## config.mk

```make
export PLATFORM = ihp-sg13g2
export DESIGN_NAME = adc_fft_framer
export DESIGN_NICKNAME = d
export VERILOG_FILES = /design/src/rtl/adc_fft_framer.sv
export SDC_FILE = /design/constraint.sdc
export NUM_CORES = 1
export LEC_CHECK = 0
export CORE_MARGIN = 35
export CORE_UTILIZATION = 45
export CTS_BUF_LIST = sg13g2_buf_16
export DETAILED_ROUTE_END_ITERATION = 16
export DONT_BUFFER_PORTS = 1
export SYNTH_ARGS = -nofsm -noshare
export SYNTH_HDL_FRONTEND = slang
export SYNTH_SLANG_ARGS = --single-unit
```

## constraint.sdc

```tcl
create_clock -name clk -period 3.1 [get_ports clk]
set_input_delay 0.465 -clock clk [delete_from_list [all_inputs] [get_ports clk]]
set_output_delay 0.465 -clock clk [all_outputs]
set_load 0.01 [all_outputs]
```

## src/rtl/adc_fft_framer.sv

```systemverilog
// adc_fft_framer
//   Builds one FFT input frame per start pulse from the two ADC channels.
//   Each capture tick sums the two offset-binary samples, removes the DC
//   offset (1024) and presents the signed result to the FFT sink port through
//   a single-entry holding register with a valid/ready handshake.
//
// Ports
//   clk, rst_n            FFT-domain clock, async active-low reset
//   start                 one-cycle pulse arming a frame (ignored while busy)
//   ad_data_1/2, ad_otr_1/2  ADC samples (10-bit offset binary) and over-range
//   sink_ready            FFT core accepts a beat
//   sink_valid/sop/eop    beat framing toward the FFT core
//   sink_real/imag        signed sample / constant zero
//   busy, frame_done      frame in progress / pulse after eop accepted
//   overrun, clip         sticky per-frame flags, cleared by the next start
module adc_fft_framer #(
    parameter int FRAME_LEN = 256,
    parameter int DECIM     = 1
) (
    input  logic        clk,
    input  logic        rst_n,
    input  logic        start,
    input  logic [9:0]  ad_data_1,
    input  logic [9:0]  ad_data_2,
    input  logic        ad_otr_1,
    input  logic        ad_otr_2,
    input  logic        sink_ready,
    output logic        sink_valid,
    output logic        sink_sop,
    output logic        sink_eop,
    output logic [15:0] sink_real,
    output logic [15:0] sink_imag,
    output logic        busy,
    output logic        frame_done,
    output logic        overrun,
    output logic        clip
);

    // cap counter needs one extra bit so it can hold FRAME_LEN itself
    localparam int CAP_W = $clog2(FRAME_LEN) + 1;
    localparam int DEC_W = (DECIM > 1) ? $clog2(DECIM) : 1;

    localparam logic [CAP_W-1:0] CAP_END  = CAP_W'(FRAME_LEN);
    localparam logic [CAP_W-1:0] CAP_LAST = CAP_W'(FRAME_LEN - 1);
    localparam logic [DEC_W-1:0] DEC_LAST = DEC_W'(DECIM - 1);

    typedef enum logic {IDLE, STREAM} state_t;

    state_t             state_q;
    logic [DEC_W-1:0]   decim_q;
    logic [CAP_W-1:0]   cap_q;
    logic               valid_q;
    logic               sop_q;
    logic               eop_q;
    logic [15:0]        real_q;
    logic               done_q;
    logic               ovr_q;
    logic               clip_q;

    logic [DEC_W-1:0]   decim_d;
    logic [10:0]        sum;
    logic [11:0]        samp;
    logic [15:0]        real_d;
    logic               tick;
    logic               accept;
    logic               load;
    logic               drop;

    assign decim_d = (decim_q == DEC_LAST) ? '0 : decim_q + DEC_W'(1);

    assign sum    = {1'b0, ad_data_1} + {1'b0, ad_data_2};
    assign samp   = {1'b0, sum} - 12'd1024;
    assign real_d = {{4{samp[11]}}, samp};

    assign tick   = (state_q == STREAM) && (decim_q == '0) && (cap_q < CAP_END);
    assign accept = valid_q && sink_ready;
    // the holding register takes a new sample only if it is free this cycle
    assign load   = tick && (!valid_q || sink_ready);
    // a stalled beat forces the tick's sample to be discarded
    assign drop   = tick && valid_q && !sink_ready;

    always_ff @(posedge clk or negedge rst_n) begin
        if (!rst_n) begin
            state_q <= IDLE;
            decim_q <= '0;
            cap_q   <= '0;
            valid_q <= 1'b0;
            sop_q   <= 1'b0;
            eop_q   <= 1'b0;
            real_q  <= '0;
            done_q  <= 1'b0;
            ovr_q   <= 1'b0;
            clip_q  <= 1'b0;
        end else begin
            done_q <= 1'b0;
            case (state_q)
                IDLE: begin
                    if (start) begin
                        state_q <= STREAM;
                        decim_q <= '0;
                        cap_q   <= '0;
                        ovr_q   <= 1'b0;
                        clip_q  <= 1'b0;
                    end
                end
                STREAM: begin
                    decim_q <= decim_d;
                    if (tick && (ad_otr_1 || ad_otr_2)) clip_q <= 1'b1;
                    if (drop) ovr_q <= 1'b1;
                    if (load) begin
                        valid_q <= 1'b1;
                        real_q  <= real_d;
                        sop_q   <= (cap_q == '0);
                        eop_q   <= (cap_q == CAP_LAST);
                        cap_q   <= cap_q + CAP_W'(1);
                    end else if (accept) begin
                        valid_q <= 1'b0;
                        sop_q   <= 1'b0;
                        eop_q   <= 1'b0;
                    end
                    // no tick can follow the eop load, so this never races a load
                    if (accept && eop_q) begin
                        state_q <= IDLE;
                        valid_q <= 1'b0;
                        sop_q   <= 1'b0;
                        eop_q   <= 1'b0;
                        done_q  <= 1'b1;
                    end
                end
                default: state_q <= IDLE;
            endcase
        end
    end

    assign sink_valid = valid_q;
    assign sink_sop   = sop_q;
    assign sink_eop   = eop_q;
    assign sink_real  = real_q;
    assign sink_imag  = '0;
    assign busy       = (state_q == STREAM);
    assign frame_done = done_q;
    assign overrun    = ovr_q;
    assign clip       = clip_q;

endmodule

```

# Word level (Yosys, flattened, before mapping)
# Cells that the tools add are included.
classes:
  add_sub_neg: 4
  n_lt_le_gt_ge: 1
  eq_ne: 5
  mux: 22
  bitwise: 2
  n_reduce_logical: 19
ops:
  columns: ["operator", "n"]
  rows:
  - ["two-way mux 9 bit", 2]
  - ["case mux 9 bit (2 select lines)", 1]
  - ["two-way mux 1 bit", 15]
  - ["subtractor 11 x 11 -> 12 bit (second input constant)", 1]
  - ["adder 10 x 10 -> 11 bit", 1]
  - ["AND reduction 2 bit", 5]
  - ["adder 9 x 1 -> 9 bit (second input constant)", 1]
  - ["equality test 9 x 8 -> 1 bit (second input constant)", 1]
  - ["logical NOT 9 bit", 1]
  - ["< comparator 9 bit (second input constant)", 1]
  - ["logical AND 1 bit", 8]
  - ["case mux 1 bit (2 select lines)", 4]
  - ["inequality test 2 x 1 -> 1 bit (second input constant)", 3]
  - ["nonzero test 3 bit", 1]
  - ["logical NOT 1 bit", 2]
  - ["logical OR 1 bit", 2]
  - ["inequality test 2 bit (second input constant)", 1]
  - ["NOT 1 bit", 2]
  - ["adder 1 bit (second input constant)", 1]
totals:
  regBits: 29
  inputBits: 26
  output_inout_bits: 39
  elab_cells: 63

# Depth between registers and ports, before layout
# Gate-level depths: netlist of run 1.
depth:
  depth_word: 7
  depth_mapped: 8
  ltp_nobuf: 6

# Worst setup path after synthesis of run 1
# OpenSTA, ideal clock, no wires.
synth_timing:
  kind: "input to register"
  from: "input ad_data_2[0]"
  to: "register real_q[10], in the netlist sink_real[10]"
  setup_ns: 0.119
  arrival_time_ns: 1.213
  required_time_ns: 2.981
  path_slack_ns: 1.768
  path_stages: 6
  n_path_buf: 0
  path_cell_list: "nand3_1 > a221oi_1 > nor4_2 > o21ai_1 > a21oi_1 > a21o_1"
synth_between:
  elab_chain_len: 2
synth_lines:
  columns: ["element", "line", "source"]
  rows:
  - ["start, declared", "24", "input logic [9:0] ad_data_2,"]
  - ["adder 10 x 10 -> 11 bit", "71", "assign sum = {1'b0, ad_data_1} + {1'b0, ad_data_2};"]
  - ["subtractor 11 x 11 -> 12 bit", "72", "assign samp = {1'b0, sum} - 12'd1024;"]
  - ["end signal, assigned", "112", "real_q <= real_d;"]
  - ["end, declared", "55", "logic [15:0] real_q;"]
# Every way passes these cells.
# A chain may end at the register's enable or synchronous reset.

# Worst setup path after layout of run 1
# Same ends and word-level chain as after synthesis.

==> summary.md, run 1 <==
| Metric | Value |
|---|---|
| Status | `complete, no violations` |
| Metal4 WL | `37 um` |
| CTS buffer count | `5` |
| Post-route clock period utilization | `0.433` |
| Worst VDD drop | `1.60 mV` |
| Post-synthesis mux area share | `0` |
| Syn. warnings | `1` |
| Crit Path Max Fanout | `5` |
| WS Path Type | `primary input to register` |
| Final slew viol count | `0` |
| Final #Nets | `244` |
| Placer Congestion | `roughly 0.52` |
| Initial antenna violation count | `0` |
| Initial core utilization | `0.474` |
| Number of distinct library cells after synthesis | `30` |
| Via count | `between 1000 and 1500` |
| Post-synthesis compound-gate area fraction | `0.165` |
| Metal2 wire length | `approximately 3.0 mm` |
| Clock Tree Root | `buf_16` |
| Clock latency on the worst-skew pair | `0.13 ns` |
| Worst-margin pin slew | `0.290 ns` |
| Lkg Pwr | `219 nW` |
| Largest net degree at the start of global routing | `28` |
| Clk pin slew, worst setup/hold paths | `roughly 0.020 ns` |
| Critical path launch point type | `primary input` |
| Slew Limit Headroom | `0.884` |
| CP Capture Type | `register` |
| Sequential cell area | `approximately 1300 um2` |
| Metal3 wire len | `roughly 3.5 mm` |
| Worst Hold Depth | `2` |
| Largest family of logic cells by synthesized area | `simple AND/OR/NAND/NOR gates` |
| Max-fanout violation count | `0` |
| Final ANT Viol Nets | `0` |
| DRT Wirelength | `6.59 mm` |
| Setup Skew | `between 0.0009 and 0.001 ns` |
| Max-Cap Viols | `0` |
| Synth Cell Area | `3120 um2` |
| Setup TNS | `0 ns` |
| 1st-iter DRT viols | `63` |
| Die height | `153 um` |
| Port bufs | `0` |
| Final core utilization | `0.500` |
| Syn Inst Count | `approximately 220` |
| Multi-input gate area | `1530 um2` |
| Fraction of layout cells with a size suffix above 1 | `0.0461` |
| Drt first pass iters | `4` |
| CTS Hold Bufs | `0` |
| Tap Count | `0` |
| Post-CTS Resized | `0` |
| Reg2reg path depth | `6` |
| Critical Path RT | `3.12 ns` |
| Register area share after synthesis | `0.423` |
| Residual DRC | `0` |
| Clk buf depth | `2` |
| N_diodes | `0` |
| Final hold slack | `0.304 ns` |
| GRT Util Overall | `0.0385` |
| Filler cells | `401` |
| Power, Total | `1.02 mW` |
| Row cnt | `21` |
| DP HPWL | `approximately 5.5 mm` |
| Via/cell ratio | `just over 6` |
| Overflow after GRT | `0` |
| Num Clock Sinks | `27` |
| H-tree Lvls | `2` |
| Final Critical Period | `between 1 and 1.5 ns` |
| Vias in the first global route | `1442` |
| Core area | `around 6600 um2` |
| CTS tree | `done` |
| Routed len/inst | `30.4 um` |
| Final hold violations | `0` |
| Hold crit path type | `register to register` |
| Pwr dens | `311 nW/um2` |
| FF+latch count, synth | `27` |
| Full die area | `between 20000 and 25000 um2` |
| I/O pins | `between 60 and 70` |
| Worst Path Arrival | `between 1 and 1.5 ns` |
| Area Overhead vs Synth | `5.40%` |
| Setup bufs post-CTS | `0` |
| Max Freq | `0.744 GHz` |
| Simple-gate share of the synthesized area | `0.226` |
| RSZ-0062 raised after global routing | `false` |
| XOR/XNOR Fraction of Synth Area | `0.0976` |
| Final setup viols | `0` |
| Avg Cell Area, Syn | `14.4 um2` |
| Die X | `153 um` |
| First-pass GRT wire length | `10.1 mm` |
## metal layers
layer	track usage	vias to the layer above	share of wire
Metal1	-	727	-
Metal2	0.0841	608	0.46
Metal3	0.0710	5	0.54
Metal4	0	0	0.0056
Metal5	0	-	0
## where the power goes
group          switching (mW)  internal (mW)  total (mW)
Combinational          0.0506         0.0482      0.0988
Sequential             0.0468          0.544       0.591
Clock                  0.0975          0.236       0.333
## through the flow
| step | setup slack (ns) | instance area [um2] | cells |
|---|---|---|---|
| after floorplan | 1.77 | 3230 | 232 |
| after global placement | 1.68 | 3060 | 211 |
| after detailed placement | 1.61 | 3060 | 211 |
| after CTS | 1.75 | 3290 | 217 |
| after global routing | 1.65 | 3290 | 217 |
| final | 1.76 | 3290 | 217 |
## layout make-up
type | instances | area share
Inverter | 11 | 0.0182
Clock buffer | 5 | 0.0689
Sequential cell | 27 | 0.402
Clock inverter | 1 | 0.00165
Timing Repair Buffer | 5 | 0.0110
Tie cell | 16 | 0.0353
Multi-Input combinational cell | 152 | 0.463
## final timing paths
check | start | slack, ns | end
worst max register to register | sink_valid$_DFFE_PN0P_ | 1.83 | sink_real[0]$_DFFE_PN0P_
worst min-delay path | cap_q[7]$_DFFE_PN0P_ | 0.30 | cap_q[7]$_DFFE_PN0P_
worst min register to register | cap_q[7]$_DFFE_PN0P_ | 0.30 | cap_q[7]$_DFFE_PN0P_
max in group asynchronous | rst_n | 2.65 | cap_q[6]$_DFFE_PN0P_
worst max-delay path | ad_data_2[0] | 1.76 | sink_real[10]$_DFFE_PN0P_
min in group asynchronous | rst_n | 0.43 | cap_q[4]$_DFFE_PN0P_
## state kept, by name, indices dropped and copies added (netlist names)
signal      count
busy            1
cap_q           9
clip            1
frame_done      1
overrun         1
sink_eop        1
sink_real      11
sink_sop        1
sink_valid      1
## cells in the final DEF, fill, tap and decap left out, drive strengths merged, types with 6 or more instances in the layout
cell and instances:
inv 12, xnor2 16, buf 10, nand3 9
nor2 18, dfrbpq 27, nand2b 9, tielo 16
nand2 18, nor3 6, a21oi 18, o21ai 24
## kinds of logic after synthesis
logic type / count (synthesis)
xor gates and xnor gates: 21
buffers and inverters: 37
other: 1
and+or+nand+nor: 79
DFF: 27
AOI/OAI and AO/OA: 52
## synth_stat cells, drive strengths merged
cell type,number,share of area
dfrbpq,27,0.42
nand2,18,0.043
tielo,1,0.0023
xnor2,16,0.074
and4,3,0.014
nor3,6,0.017
a221oi,3,0.014
or2,2,0.0058
nand2b,9,0.026
nand4,2,0.0070
xor2,5,0.023
a21oi,18,0.054
inv,11,0.019
o21ai,24,0.070
nor2,18,0.043
nand3,9,0.026
a21o,5,0.020
buf,26,0.067
and3,1,0.0041
a22oi,2,0.0069
nor4,5,0.021
and2,4,0.012
nor2b,2,0.0070
## critical path, cell delays in order
cell      delay [ns]
nand3_1         0.08
a221oi_1        0.26
nor4_2          0.11
o21ai_1         0.21
a21oi_1         0.11
a21o_1          0.12
(Power assumes the default switching activity.)
==> inputs of run 2 (changes only) <==
- clock period: 3.1 -> 1.09 ns (I/O delays scaled with it)
==> run 2 against run 1 <==
- power grew to 2.9 times the previous value
- non-clock buffer count is 13 higher
- largest power group unchanged
- critical path type is now register to register
- global-route usage is 0.15 points lower
- combinational power grew to 3.1 times the previous value
- worst setup slack worse by 1.7 ns
==> summary.md, run 2 (synthesis gave the netlist of run 1 again) <==
| Metric | Value |
|---|---|
| Via/cell ratio | `5.83` |
| Reg2reg end | `sink_eop$_DFFE_PN0P_` |
| Lkg Pwr | `216 nW` |
| Hold crit path type | `primary input to register` |
| Max Freq | `about 0.96 GHz` |
| Vias in the first global route | `1363` |
| WS Path Type | `register to register` |
| Initial antenna violation count | `0` |
| Critical Path RT | `1.11 ns` |
| Hold Path Sink | `overrun$_DFFE_PN0P_` |
| Final ANT Viol Nets | `0` |
| Drt first pass iters | `4` |
| Setup Skew | `between 0.001 and 0.0015 ns` |
| Status | `complete, no violations` |
| Metal4 WL | `around 46 um` |
| Routed len/inst | `28.1 um` |
| Crit Path Max Fanout | `5` |
| Clock Tree Root | `buf_16` |
| Final Non-Filler Cells | `230` |
| Commonest non-fill, non-tap cell in the layout | `dfrbpq_1` |
| Max-fanout violation count | `0` |
| Row cnt | `21` |
| DRT Wirelength | `6.46 mm` |
| Final hold violations | `0` |
| Reg-to-reg setup timing slack | `0.05 ns` |
| Initial core utilization | `0.474` |
| Final core utilization | `0.519` |
| GRT Util Overall | `0.0370` |
| Final slew viol count | `0` |
| CP max stage delay | `0.22 ns` |
| CP most frequent cell | `and4_1` |
| I/O pins | `65` |
| Setup TNS | `0 ns` |
| Max FFs per register | `11` |
| Reg2reg path depth | `6` |
| Via count | `1341` |
| Worst-margin pin slew | `0.265 ns` |
| 1st-iter DRT viols | `79` |
| Filler cells | `377` |
| Metal2 wire length | `3.04 mm` |
| Worst VDD drop | `4.04 mV` |
| Worst Hold Depth | `1` |
| Core area | `6590 um2` |
| Overflow after GRT | `0` |
| First-pass GRT wire length | `~9.6 mm` |
| Residual DRC | `0` |
| Clk pin slew, worst setup/hold paths | `0.02 ns` |
| CTS tree | `done` |
| Metal3 wire len | `3.38 mm` |
| Slew Limit Headroom | `0.894` |
| Placer Congestion | `0.511` |
| Final #Nets | `~260` |
| Final instance area | `3420 um2` |
| Final Critical Period | `1.04 ns` |
| Clk buf depth | `2` |
| Area Overhead vs Synth | `9.47%` |
| DP HPWL | `5.46 mm` |
| Largest net degree at the start of global routing | `28` |
| Commonest non-fill, non-tap cells in the layout | `dfrbpq_1, o21ai_1, a21oi_1, nand2_1` |
| Die height | `around 150 um` |
| Num Clock Sinks | `27` |
| Hold_sp | `start` |
| Power, Total | `approximately 3 mW` |
| R2r startpoint | `busy$_DFF_PN0_` |
| Post-DP Area | `3160 um2` |
| H-tree Lvls | `2` |
| CTS Hold Bufs | `0` |
| N_diodes | `0` |
| Die X | `153 um` |
| Tap Count | `0` |
| Clock latency on the worst-skew pair | `about 0.14 ns` |
| Slowest-stage cell, CP | `and4_1` |
| Post-route clock period utilization | `0.954` |
| Worst Path Arrival | `1.06 ns` |
| Placed cell count | `roughly 220` |
| Max-Cap Viols | `0` |
| Final setup viols | `0` |
| CP Capture Type | `register` |
| CTS buffer count | `5` |
| Port bufs | `0` |
| Critical path launch point type | `register` |
| Pwr dens | `859 nW/um2` |
| Full die area | `23500 um2` |
| CP Cell Sequence | `nand2b_1, nor2b_2, and4_1, and4_1, a21oi_1, nor2_2` |
| Fraction of layout cells with a size suffix above 1 | `0.0739` |
run 2: changes by cell type in the layout (fill, tap and decap cells not counted):
cell,change
buf_1,+8
buf_2,+4
buf_8,+1
nand2b_1,-1
nand2b_2,+1
nor2_1,-1
nor2_2,+1
run 2: where the power goes:
group          internal [mW]  switching [mW]
combinational          0.150           0.160
sequential              1.55           0.125
clock                  0.671           0.284
total                   2.37           0.569
run 2: metrics by stage:
| step | setup slack [ns] | hold WS (ns) |
|---|---|---|
| finish | 0.0497 | 0.113 |
| global route | -0.00762 | 0.117 |
| CTS | 0.0214 | 0.103 |
| detailed placement | -0.109 | 0.252 |
| global placement | -0.0340 | 0.254 |
| floorplan | 0.00833 | 0.245 |
run 2: what timing repair did:
item,in CTS,in global routing
setup buffers,0,2
endpoints found under the hold margin,0,0
endpoints found under the setup margin,0,11
gates resized for setup,0,3
run 2: area by class of cell:
cell class / instances / area, um2 / area share
multi-input combinational: 152 / 1530 / 0.449
clock buffer: 5 / 227 / 0.0663
clock inverter: 1 / 5.44 / 0.00159
inverter: 11 / 59.9 / 0.0175
timing repair buffer: 18 / 154 / 0.0451
sequential: 27 / 1320 / 0.387
tie: 16 / 116 / 0.0340
run 2: how the worst max path moves through the flow:
stage / cells after the start / startpoint / endpoint
after floorplan: 7 / busy$_DFF_PN0_ / sink_eop$_DFFE_PN0P_
after CTS: 6 / busy$_DFF_PN0_ / sink_real[3]$_DFFE_PN0P_
after global routing: 7 / busy$_DFF_PN0_ / sink_real[6]$_DFFE_PN0P_
after detailed placement: 6 / ad_data_2[1] / sink_real[10]$_DFFE_PN0P_
after global placement: 6 / ad_data_2[1] / sink_real[10]$_DFFE_PN0P_
final: 6 / busy$_DFF_PN0_ / sink_eop$_DFFE_PN0P_
run 2: per-layer routing:
metal   track usage  share of wire
Metal2       0.0791           0.47
Metal3       0.0697           0.52
Metal4            0         0.0071
Metal5            0              0
run 2: worst max-delay path: cells and delay by family, from the launching register on:
family / cells / cell delay (ns)
flops: 1 / 0.21
compound gates: 1 / 0.06
simple gates: 5 / 0.65
